$ cat src/rtl/fp_add_pipe.sv
// Pipelined IEEE-754-style FP adder/subtractor with round-to-nearest-even.
// Three register stages (align, add, normalise/round/pack) share one global stall.
module fp_add_pipe #(
  parameter int unsigned EXP_W = 5,
  parameter int unsigned MAN_W = 10
) (
  input  logic                 clk,
  input  logic                 rst_n,
  input  logic                 in_valid,
  output logic                 in_ready,
  input  logic [EXP_W+MAN_W:0] a,
  input  logic [EXP_W+MAN_W:0] b,
  input  logic                 sub,
  output logic                 out_valid,
  input  logic                 out_ready,
  output logic [EXP_W+MAN_W:0] result,
  output logic                 flag_nv,
  output logic                 flag_of,
  output logic                 flag_nx
);
  localparam int unsigned W    = 1 + EXP_W + MAN_W;
  localparam int unsigned SW   = MAN_W + 1;
  localparam int unsigned AW   = MAN_W + 4;
  localparam int unsigned SUMW = MAN_W + 5;
  localparam int unsigned XW   = EXP_W + 2;
  localparam logic [XW-1:0] ExpMax = XW'((1 << EXP_W) - 1);

  logic stall, advance;
  assign stall    = out_valid && !out_ready;
  assign advance  = !stall;
  assign in_ready = advance;

  // ---------------- Stage 1: unpack, order, align, classify ----------------
  logic             signA, signB, effSub, aBig, bigSign;
  logic [EXP_W-1:0] expA, expB, effExpA, effExpB, bigExp, smallExp, expDiff;
  logic [MAN_W-1:0] fracA, fracB;
  logic [SW-1:0]    sigA, sigB, bigSig, smallSig;
  logic [AW-1:0]    smallExt, shifted, lostMask, aligned;
  logic             nanA, nanB, infA, infB, spNaN, spNv, spInf, spInfSign;

  always_comb begin
    signA    = a[W-1];
    signB    = b[W-1] ^ sub;
    expA     = a[W-2:MAN_W];
    expB     = b[W-2:MAN_W];
    fracA    = a[MAN_W-1:0];
    fracB    = b[MAN_W-1:0];
    effSub   = signA ^ signB;
    effExpA  = (expA == '0) ? EXP_W'(1) : expA;
    effExpB  = (expB == '0) ? EXP_W'(1) : expB;
    sigA     = {expA != '0, fracA};
    sigB     = {expB != '0, fracB};
    aBig     = a[W-2:0] >= b[W-2:0];
    bigSign  = aBig ? signA : signB;
    bigExp   = aBig ? effExpA : effExpB;
    smallExp = aBig ? effExpB : effExpA;
    bigSig   = aBig ? sigA : sigB;
    smallSig = aBig ? sigB : sigA;
    expDiff  = bigExp - smallExp;

    // Small significand gains guard/round/sticky slots; shifted-out bits fold into sticky.
    smallExt = {smallSig, 3'b000};
    shifted  = '0;
    lostMask = '0;
    if (32'(expDiff) >= AW) begin
      aligned = {{(AW-1){1'b0}}, |smallSig};
    end else begin
      shifted  = smallExt >> expDiff;
      lostMask = ~({AW{1'b1}} << expDiff);
      aligned  = shifted | {{(AW-1){1'b0}}, |(smallExt & lostMask)};
    end

    nanA      = (expA == '1) && (fracA != '0);
    nanB      = (expB == '1) && (fracB != '0);
    infA      = (expA == '1) && (fracA == '0);
    infB      = (expB == '1) && (fracB == '0);
    spNaN     = nanA || nanB || (infA && infB && effSub);
    spNv      = (nanA && !fracA[MAN_W-1]) || (nanB && !fracB[MAN_W-1]) ||
                (infA && infB && effSub);
    spInf     = infA || infB;
    spInfSign = infA ? signA : signB;
  end

  logic             s1Valid, s1EffSub, s1Sign, s1NaN, s1Nv, s1Inf, s1InfSign;
  logic [EXP_W-1:0] s1Exp;
  logic [SW-1:0]    s1BigSig;
  logic [AW-1:0]    s1Small;

  always_ff @(posedge clk or negedge rst_n) begin
    if (!rst_n) begin
      s1Valid   <= 1'b0;
      s1EffSub  <= 1'b0;
      s1Sign    <= 1'b0;
      s1NaN     <= 1'b0;
      s1Nv      <= 1'b0;
      s1Inf     <= 1'b0;
      s1InfSign <= 1'b0;
      s1Exp     <= '0;
      s1BigSig  <= '0;
      s1Small   <= '0;
    end else if (advance) begin
      s1Valid   <= in_valid;
      s1EffSub  <= effSub;
      s1Sign    <= bigSign;
      s1NaN     <= spNaN;
      s1Nv      <= spNv;
      s1Inf     <= spInf;
      s1InfSign <= spInfSign;
      s1Exp     <= bigExp;
      s1BigSig  <= bigSig;
      s1Small   <= aligned;
    end
  end

  // ---------------- Stage 2: magnitude add/subtract ----------------
  logic [SUMW-1:0] bigExt, sum;

  always_comb begin
    bigExt = {1'b0, s1BigSig, 3'b000};
    sum    = s1EffSub ? bigExt - {1'b0, s1Small} : bigExt + {1'b0, s1Small};
  end

  logic             s2Valid, s2EffSub, s2Sign, s2NaN, s2Nv, s2Inf, s2InfSign;
  logic [EXP_W-1:0] s2Exp;
  logic [SUMW-1:0]  s2Sum;

  always_ff @(posedge clk or negedge rst_n) begin
    if (!rst_n) begin
      s2Valid   <= 1'b0;
      s2EffSub  <= 1'b0;
      s2Sign    <= 1'b0;
      s2NaN     <= 1'b0;
      s2Nv      <= 1'b0;
      s2Inf     <= 1'b0;
      s2InfSign <= 1'b0;
      s2Exp     <= '0;
      s2Sum     <= '0;
    end else if (advance) begin
      s2Valid   <= s1Valid;
      s2EffSub  <= s1EffSub;
      s2Sign    <= s1Sign;
      s2NaN     <= s1NaN;
      s2Nv      <= s1Nv;
      s2Inf     <= s1Inf;
      s2InfSign <= s1InfSign;
      s2Exp     <= s1Exp;
      s2Sum     <= sum;
    end
  end

  // ---------------- Stage 3: normalise, round, pack ----------------
  logic [AW-1:0]    lowSum, norm;
  logic [XW-1:0]    normExp, finExp;
  int unsigned      lzc, shAmt;
  logic [SW-1:0]    mant;
  logic [MAN_W+1:0] mantR;
  logic [MAN_W-1:0] fracOut;
  logic             guardBit, roundBit, stickyBit, roundUp, inexact, ovf, resSign;
  logic [W-1:0]     resD;
  logic             nvD, ofD, nxD;

  always_comb begin
    lowSum = s2Sum[AW-1:0];
    lzc    = AW;
    for (int i = 0; i < AW; i++) begin
      if (lowSum[i]) lzc = AW - 1 - i;
    end
    shAmt = 0;
    if (s2Sum[SUMW-1]) begin
      norm    = {s2Sum[SUMW-1:2], s2Sum[1] | s2Sum[0]};
      normExp = XW'(s2Exp) + XW'(1);
    end else begin
      // Never normalise below exponent 1; what is left packs as a subnormal.
      shAmt   = (lzc < 32'(s2Exp) - 32'd1) ? lzc : 32'(s2Exp) - 32'd1;
      norm    = lowSum << shAmt;
      normExp = XW'(s2Exp) - XW'(shAmt);
    end

    mant      = norm[AW-1:3];
    guardBit  = norm[2];
    roundBit  = norm[1];
    stickyBit = norm[0];
    roundUp   = guardBit && (roundBit || stickyBit || mant[0]);
    inexact   = guardBit || roundBit || stickyBit;
    mantR     = {1'b0, mant} + {{(MAN_W+1){1'b0}}, roundUp};

    if (mantR[MAN_W+1]) begin
      finExp  = normExp + XW'(1);
      fracOut = mantR[MAN_W:1];
    end else if (mantR[MAN_W]) begin
      finExp  = normExp;
      fracOut = mantR[MAN_W-1:0];
    end else begin
      finExp  = '0;
      fracOut = mantR[MAN_W-1:0];
    end
    ovf = finExp >= ExpMax;

    // Exact zero: +0 for a difference, operand sign for (-0)+(-0).
    resSign = (s2Sum == '0) ? (s2Sign && !s2EffSub) : s2Sign;

    nvD = 1'b0;
    ofD = 1'b0;
    nxD = 1'b0;
    if (s2NaN) begin
      resD = {1'b0, {EXP_W{1'b1}}, 1'b1, {(MAN_W-1){1'b0}}};
      nvD  = s2Nv;
    end else if (s2Inf) begin
      resD = {s2InfSign, {EXP_W{1'b1}}, {MAN_W{1'b0}}};
    end else if (ovf) begin
      resD = {resSign, {EXP_W{1'b1}}, {MAN_W{1'b0}}};
      ofD  = 1'b1;
      nxD  = 1'b1;
    end else begin
      resD = {resSign, finExp[EXP_W-1:0], fracOut};
      nxD  = inexact;
    end
  end

  always_ff @(posedge clk or negedge rst_n) begin
    if (!rst_n) begin
      out_valid <= 1'b0;
      result    <= '0;
      flag_nv   <= 1'b0;
      flag_of   <= 1'b0;
      flag_nx   <= 1'b0;
    end else if (advance) begin
      out_valid <= s2Valid;
      result    <= resD;
      flag_nv   <= nvD;
      flag_of   <= ofD;
      flag_nx   <= nxD;
    end
  end

endmodule

$ cat config.mk
export PLATFORM = ihp-sg13g2
export DESIGN_NAME = fp_add_pipe
export DESIGN_NICKNAME = d
export VERILOG_FILES = /design/src/rtl/fp_add_pipe.sv
export SDC_FILE = /design/constraint.sdc
export NUM_CORES = 1
export LEC_CHECK = 0
export ABC_AREA = 1
export BUFFER_PORTS_ARGS = -buffer_cell sg13g2_buf_2
export CAP_MARGIN = 20
export CORE_MARGIN = 24
export CORE_UTILIZATION = 50
export CTS_CLUSTER_SIZE = 5
export DETAILED_ROUTE_END_ITERATION = 6
export PLACE_DENSITY = 0.73
export SKIP_CTS_REPAIR_TIMING = 1
export SYNTH_ARGS = -nofsm -noshare
export SYNTH_HDL_FRONTEND = slang
export SYNTH_SLANG_ARGS = --single-unit
$ cat constraint.sdc
create_clock -name clk -period 3.05 [get_ports clk]
set_input_delay 0.7625 -clock clk [delete_from_list [all_inputs] [get_ports clk]]
set_output_delay 0.7625 -clock clk [all_outputs]
set_load 0.03 [all_outputs]
==> results of run 1 <==
==> final cells by class <==
class                           instances  area, µm²
Sequential cell                        84       4120
Clock inverter                         12       65.3
Multi-Input combinational cell        781       7220
Timing Repair Buffer                  321       2700
Fill cell                            1295       8030
Inverter                              149        849
Clock buffer                           17        749
==> worst max path at each step <==
stage,start,to,slack [ps],cells after the start
3_3_place_gp,a[1],s1Small[0],-210,27
6_report,s2Exp[0],result[0],-170,34
5_1_grt,s2Exp[0],result[0],-410,33
4_1_cts,s2Exp[0],result[0],-120,33
3_5_place_dp,a[1],s1Small[0],-280,27
2_1_floorplan,s2Exp[0],result[9],50,32
==> critical path, delay by kind of cell (launching register included) <==
kind            cells  cell delay, ps
simple gates       25            2100
compound gates      1              70
buf+inv             7             640
flops               1             180
xor+xnor            1             130
==> stage by stage <==
stage                     power (mW)  instances
after global placement          4.88       1301
after global routing            6.76       1364
after CTS                       6.10       1330
after detailed placement        4.92       1301
final                           6.33       1364
after floorplan                 3.90       1059
==> power by group through the flow <==
stage,sequential [mW],combinational [mW],clock (mW)
floorplan,2.15,1.75,0
global placement,2.07,2.82,0
detailed placement,2.07,2.85,0
CTS,2.06,2.88,1.16
global route,2.09,3.47,1.21
finish,2.07,3.11,1.15
==> metal layers <==
| layer | wire length [µm] | part of all wire, % | global-route usage, % |
|---|---|---|---|
| Metal2 | 14900 | 53 | 22.7 |
| Metal3 | 11500 | 41 | 13.0 |
| Metal4 | 1720 | 6.1 | 0.188 |
| Metal5 | 8 | 0.028 | 0 |
==> state kept, by name, indices dropped and copies added, names as in the netlist, 5 cells and up <==
signal	flops
s2Sum	15
s1BigSig	11
s1Small	14
s1Exp	5
s2Exp	5
result	16
==> layout by cell type (no fill, tap or decap), types with 13 or more instances in the layout <==
master,netlist,final
a21oi_1,104,99
a22oi_1,22,22
buf_1,36,238
buf_16,0,17
buf_2,3,68
buf_8,4,13
dfrbpq_1,84,81
inv_1,142,144
inv_2,7,15
nand2_1,181,151
nand2_2,22,52
nand2b_1,22,22
nand3_1,61,61
nor2_1,116,111
nor2_2,11,16
nor3_1,20,19
o21ai_1,122,122
xnor2_1,18,18
==> kinds of logic after synthesis <==
kind of cell,after synthesis,synth area share [%]
AND/OR/NAND/NOR,485,32.6
multiplexers,7,1.03
AO/OA/AOI/OAI,260,19.7
buffers and inverters,194,9.97
XOR/XNOR,29,3.40
flip-flops,84,33.2
==> run_results.csv, run 1 <==
group,metric,value,unit
status,run_status,"finished, violations left",
status,violations,"fanout limit, setup timing",
clock_tree,path_clk_slew,30,ps
setup_path,critPathRequiredTime,3230,ps
power,clockPowerShare,18.1,%
min_path,hp-class,"reg -> reg",
floorplan,fp.dieW,205,µm
run,drv_cap,0,
clock_tree,root_buffer,"buf_8",
route,ant_nets,0,
timing,worst_slack,-173,ps
setup_path,arrival,3400,ps
setup_path,crit_type,"reg -> reg",
global_routing,grt_first_pass_wirelength,44100,µm
layout,fin_util,66.2,%
setup_path,crit_slowest_cell,"dfrbpq_1",
floorplan,start_util,52.2,%
logic_synthesis,avgSynthCellArea,11.7,µm²
route,first_pass_iters,5,
setup_path,r2r_end,"result[0]",
timing,whs,284,ps
floorplan,die_area,42200,µm²
power,p_per_area,403,nW/µm²
route,vias_per_cell,5.79,
setup_path,critPathMostFrequentCell,"nand2_2",
clock_tree,clock_latency,300,ps
logic_synthesis,ys_ff_latch,84,
logic_synthesis,synth_most_common_cell,"nand2_1",
clock_tree,cts_htree_levels,4,
logic_synthesis,ys_types,31,
logic_synthesis,yosysTopAreaCell,"dfrbpq_1",
setup_path,critPathLaunchType,"flip-flop",
layout,finalNetCount,1391,
logic_synthesis,synth.net_count,1096,
timing,layout_min_cycle_time,3220,ps
route,wl,28100,µm
global_routing,grt.overflow.total,0,
power,p_int,3.99,mW
setup_path,slowest_delay,180,ps
floorplan,num_tap_cells,0,
global_routing,gr-usage-all-layers,8.72,%
logic_synthesis,synth-seq-area-share,33.2,%
layout,antenna_cells,0,
placed_design,dpl.hpwl,22700,µm
clock_tree,cts_tree,"done",
route,drcViolationCount,0,
global_routing,grt_max_degree,17,
placed_design,gp_congestion,0.543,
setup_path,cp-end-kind,"flip-flop",
power,pwr-share-comb,49.2,%
global_routing,antenna_found_initial,0,
placed_design,portBuffers,57,
logic_synthesis,synthesis.instances,1059,
setup_path,r2r_setup_slack,-170,ps
clock_tree,cts_buffers,17,
layout,drive_gt1_share,15.2,%
setup_path,critPathMaxFanout,7,
power,max-vdd-ir-drop,9970,µV
min_path,min_path_cells,2,
timing,fmax,310,MHz
power,p_switching,2.34,mW
timing,drv_slew,0,
layout,stdcell_area,15700,µm²
power,power.share.sequential,32.7,%
timing,drv_fanout,1,
logic_synthesis,ys_warn_count,1,
timing,setup_viol,17,
logic_synthesis,ys.flop_type,"dfrbpq_1",
clock_tree,clkSinkCount,84,
logic_synthesis,synth_top_cell_area_share,33.2,%
setup_path,r2r_cells,34,
floorplan,fp.dieH,205,µm
floorplan,core_area,23700,µm²
clock_tree,cts_buffer_depth,2,
logic_synthesis,syn_area,12400,µm²
route,wl_per_cell,20.6,µm
min_path,min_from,"s2Valid",
layout,area_growth,26.8,%
min_path,hold_end,"out_valid",
timing,grt_setup_unrepaired,"yes",
global_routing,grt_pass1_vias,7382,
placed_design,place_area,14300,µm²
route,via_count,7899,
setup_path,r2r_start,"s2Exp[0]",
logic_synthesis,netlist_top_cells_count,"181 x nand2_1, 142 x inv_1, 122 x o21ai_1, 116 x nor2_1, 104 x a21oi_1",
logic_synthesis,netlist_top_cells_area,"dfrbpq_1 33%, nand2_1 11%, o21ai_1 8.9%",
timing,worstMarginPinSlew,324,ps
floorplan,pin_count,58,
route,dr.first_iter.drc_count,515,
placed_design,dp_slack,-278,ps
timing,slew-limit-headroom,87.1,%
power,swShare,37.0,%
timing,fin_skew,16.6,ps
timing,final.period_utilization,106,%
timing,hold_violations,0,
timing,tns,-2190,ps
floorplan,rows,40,
power,p_leak,585,nW
Note: power is estimated with default switching activity, not from simulation.
==> run 2, diff against run 1 <==
- clock period: 3.05 -> 2.9 ns (I/O delays scaled with it)
==> run_results.csv, run 2 (synthesized netlist as in run 1, its figures left out) <==
group,metric,value,unit
timing,fmax,311,MHz
route,via_count,8101,
status,run_status,"finished, violations left",
placed_design,dp_slack,-332,ps
power,p_leak,578,nW
route,dr.first_iter.drc_count,549,
timing,drv_slew,0,
route,wl_per_cell,20.4,µm
run,drv_cap,0,
route,first_pass_iters,5,
setup_path,critPathRequiredTime,3070,ps
placed_design,place_area,14600,µm²
timing,worst_slack,-314,ps
layout,top_regs,"result: 16 flops, s2Sum: 15 flops, s1Small: 14 flops",
layout,finalNonFillerCells,1402,
power,total_power,6.71,mW
clock_tree,cts_buffers,17,
floorplan,num_tap_cells,0,
setup_path,critPathLaunchType,"flip-flop",
timing,worstMarginPinSlew,306,ps
layout,antenna_cells,0,
setup_path,crit_type,"reg -> reg",
layout,largest_reg_flops,16,
power,p_int,4.23,mW
floorplan,rows,40,
power,swShare,36.9,%
placed_design,placed_cells,1342,
power,power.share.sequential,32.3,%
setup_path,r2r_end,"flag_of",
timing,grt_setup_unrepaired,"yes",
route,wl,28600,µm
setup_path,r2r_cells,42,
setup_path,r2r_start,"s2Sum[1]",
floorplan,pin_count,58,
floorplan,fp.dieH,205,µm
clock_tree,clkSinkCount,84,
route,wl_metal2,15200,µm
timing,setup_viol,18,
power,p_switching,2.48,mW
timing,drv_fanout,1,
floorplan,start_util,52.2,%
power,pwr-share-comb,49.6,%
power,max-vdd-ir-drop,18700,µV
floorplan,fp.dieW,205,µm
setup_path,cp-end-kind,"flip-flop",
setup_path,cp.depth,42,
setup_path,arrival,3380,ps
placed_design,gp_congestion,0.542,
clock_tree,cts_tree,"done",
layout,fin_util,67.2,%
setup_path,cp_top_family,"simple AND/OR/NAND/NOR gates",
floorplan,core_area,23700,µm²
setup_path,critPathMaxFanout,7,
placed_design,dpl.hpwl,23100,µm
layout,nFillCells,1283,
setup_path,r2r_setup_slack,-310,ps
route,route.metal3.wl,11800,µm
timing,fin_skew,18.8,ps
global_routing,grt_first_pass_wirelength,44700,µm
clock_tree,root_buffer,"buf_8",
timing,final.period_utilization,111,%
global_routing,grt_max_degree,17,
layout,regMostFlops,"result",
timing,tns,-4440,ps
route,drcViolationCount,0,
min_path,hp-class,"reg -> reg",
route,wl_metal4,1600,µm
status,violations,"fanout limit, setup timing",
placed_design,portBuffers,57,
layout,area_growth,28.8,%
min_path,min_from,"flag_nv",
layout,layout_commonest_cell,"buf_1",
route,highest_layer,"Metal4",
layout,stdcell_area,16000,µm²
setup_path,setup.worst_path.end,"flag_of",
global_routing,grt_pass1_vias,7562,
global_routing,gr-usage-all-layers,8.78,%
timing,whs,293,ps
global_routing,grt.overflow.total,0,
setup_path,startpoint,"s2Sum[1]",
timing,hold_violations,0,
route,vias_per_cell,5.78,
timing,layout_min_cycle_time,3210,ps
clock_tree,path_clk_slew,30,ps
timing,slew-limit-headroom,87.8,%
global_routing,antenna_found_initial,0,
setup_path,crit_slowest_cell,"dfrbpq_2",
layout,finalNetCount,1429,
power,clockPowerShare,18.1,%
clock_tree,cts_buffer_depth,2,
layout,drive_gt1_share,14.8,%
layout,mostFrequentLayoutCells,"269 x buf_1, 159 x nand2_1, 146 x inv_1",
floorplan,die_area,42200,µm²
power,p_per_area,421,nW/µm²
setup_path,slowest_delay,200,ps
clock_tree,clock_latency,300,ps
setup_path,critPathMostFrequentCell,"nand2_1",
clock_tree,cts_htree_levels,4,
setup_path,crit_buf_inv,5,
route,ant_nets,0,
==> run 2: changes by cell type in the layout (fill, tap and decap cells not counted), moves of 6 or more <==
cell,change
buf_1,+31
nand2_2,-8
nor2_2,+6
nand2_1,+8
buf_2,+9
nor2_1,-6
==> run 2: worst min path at each step <==
| stage | endpoint | cells past startpoint | slack, ps |
|---|---|---|---|
| after floorplan | s2EffSub | 2 | 270 |
| after global placement | out_valid | 2 | 280 |
| after detailed placement | flag_nv | 2 | 280 |
| after CTS | flag_nv | 2 | 290 |
| after global routing | s2Valid | 2 | 310 |
| final | flag_nv | 2 | 290 |
==> run 2: routing by layer <==
layer   vias to the layer above  GRT usage (%)
Metal1                     4209              -
Metal2                     3618           22.8
Metal3                      274           13.3
Metal4                        0              0
Metal5                        -              0
==> run 2: worst reg2reg max path, delay by kind of cell (launching register included) <==
| family | cells | stage delay, ps |
|---|---|---|
| AOI/OAI and AO/OA | 2 | 110 |
| DFF | 1 | 200 |
| and+or+nand+nor | 35 | 2350 |
| buffers and inverters | 5 | 410 |
==> run 2: power groups by stage <==
stage	logic, mW	registers (mW)	clock network (mW)
6_report	3.33	2.17	1.21
5_1_grt	3.71	2.20	1.27
4_1_cts	3.11	2.17	1.22
3_5_place_dp	3.09	2.18	0
3_3_place_gp	3.05	2.17	0
2_1_floorplan	1.86	2.26	0
==> run 2: layout make-up <==
| type | instances | area (µm²) | area share [%] |
|---|---|---|---|
| Multi-Input combinational cell | 781 | 7200 | 45.1 |
| Clock inverter | 12 | 65.3 | 0.409 |
| Clock buffer | 17 | 749 | 4.70 |
| Inverter | 149 | 846 | 5.30 |
| Sequential cell | 84 | 4120 | 25.8 |
| Timing Repair Buffer | 359 | 2980 | 18.7 |
==> run 3, diff against run 2 <==
- REMOVE_ABC_BUFFERS: unset -> 1
==> run_results.csv, run 3 (synthesized netlist as in run 1, its figures left out) <==
group,metric,value,unit
setup_path,crit_type,"reg -> reg",
clock_tree,root_buffer,"buf_8",
status,run_status,"finished, violations left",
setup_path,critPathMaxFanout,7,
placed_design,portBuffers,57,
route,drcViolationCount,0,
min_path,hp-class,"reg -> reg",
layout,regMostFlops,"result",
clock_tree,cts_buffers,17,
setup_path,r2r_setup_slack,-300,ps
route,dr.first_iter.drc_count,659,
layout,layout_commonest_cell,"buf_1",
clock_tree,cts_htree_levels,4,
route,wl,28200,µm
clock_tree,path_clk_slew,30,ps
clock_tree,cts_buffer_depth,2,
route,wl_per_cell,19.9,µm
placed_design,placed_cells,1356,
route,ant_nets,0,
route,vias_per_cell,5.67,
timing,hold_violations,0,
layout,drive_gt1_share,15.1,%
setup_path,cp-end-kind,"flip-flop",
route,via_count,8064,
layout,nFillCells,1242,
min_path,min_path_cells,2,
setup_path,critPathMostFrequentCell,"nand2_2",
timing,drv_fanout,1,
setup_path,arrival,3380,ps
floorplan,pin_count,58,
clock_tree,clkSinkCount,84,
floorplan,fp.dieW,205,µm
status,violations,"fanout limit, setup timing",
floorplan,start_util,52.2,%
timing,final.period_utilization,110,%
layout,finalNetCount,1448,
global_routing,grt.overflow.total,0,
floorplan,die_area,42200,µm²
timing,worst_slack,-300,ps
global_routing,grt_max_degree,17,
setup_path,critPathLaunchType,"flip-flop",
timing,slew-limit-headroom,84.7,%
global_routing,antenna_found_initial,0,
placed_design,gp_congestion,0.538,
floorplan,core_area,23700,µm²
global_routing,grt_pass1_vias,7631,
power,max-vdd-ir-drop,9510,µV
setup_path,r2r_end,"result[12]",
route,first_pass_iters,5,
layout,finalNonFillerCells,1421,
run,drv_cap,0,
setup_path,r2r_cells,34,
clock_tree,clock_latency,300,ps
setup_path,slowest_delay,190,ps
layout,area_growth,31.2,%
timing,drv_slew,0,
clock_tree,cts_tree,"done",
timing,grt_setup_unrepaired,"yes",
setup_path,r2r_start,"s2Exp[1]",
setup_path,critPathRequiredTime,3080,ps
layout,fin_util,68.5,%
layout,top_regs,"result: 16 flops, s2Sum: 15 flops, s1Small: 14 flops",
timing,fin_skew,14.6,ps
timing,fmax,312,MHz
setup_path,crit_slowest_cell,"dfrbpq_2",
power,p_per_area,412,nW/µm²
min_path,hold_end,"s2EffSub",
power,p_leak,567,nW
min_path,min_from,"s2EffSub",
timing,worstMarginPinSlew,384,ps
layout,mostFrequentLayoutCells,"280 x buf_1, 158 x nand2_1, 145 x inv_1",
floorplan,num_tap_cells,0,
timing,setup_viol,18,
layout,antenna_cells,0,
floorplan,rows,40,
layout,largest_reg_flops,16,
global_routing,grt_first_pass_wirelength,45200,µm
placed_design,dpl.hpwl,22200,µm
floorplan,fp.dieH,205,µm
global_routing,gr-usage-all-layers,8.88,%
timing,layout_min_cycle_time,3200,ps
[run 3: changes by cell type in the layout (fill, tap and decap cells not counted), moves of 3 or more]
cell,previous run,this run
buf_16,17,20
buf_1,269,280
nor2_2,22,16
nor2_1,105,111
[run 3: how the worst max path moves through the flow]
stage                 endpoint  depth (start not counted)  slack [ps]  startpoint
floorplan             in_ready                          2       -1590   out_ready
global placement    s1Small[0]                         30        -260        a[1]
detailed placement  s1Small[0]                         28        -350        a[1]
CTS                  result[6]                         34        -280    s2Exp[1]
global route         result[7]                         33        -620    s2Exp[1]
finish              result[12]                         34        -300    s2Exp[1]
[run 3: critical path: cells and delay by family (launching register included)]
family,cells,cell delay [ps]
compound gates,1,60
xor+xnor,1,130
buf+inv,8,710
flops,1,190
simple gates,24,2020
[run 3: stage by stage]
step                      TNS [ps]  area (µm²)  setup slack [ps]  hold slack, ps  total power, mW
after floorplan             -69240       12000             -1590             266             4.02
after global placement       -3880       14700              -265             278             5.18
after detailed placement     -6900       14700              -353             278             5.23
after CTS                    -4230       15500              -285             292             6.48
after global routing        -11620       16300              -616             307             7.16
final                        -4610       16300              -300             290             6.69
[run 3: routing by layer]
layer   part of all wire [%]  track usage [%]  wire (µm)  up-vias
Metal1                     -                -          -     4230
Metal5                  0.12                0         34        -
Metal2                    53             22.5      14900     3564
Metal3                    42             13.8      11900      268
Metal4                   4.9            0.167       1390        2
[run 3: cell type report]
class,instances,area [µm²],area share [%]
Timing Repair Buffer,378,3270,20.1
Sequential cell,84,4120,25.3
Multi-Input combinational cell,781,7180,44.2
Inverter,149,862,5.30
Clock inverter,12,65.3,0.402
Clock buffer,17,749,4.61
[run 3: power by group]
group / internal, mW / switching, mW
logic: 1.39 / 1.91
registers: 2.04 / 0.133
clock network: 0.837 / 0.383
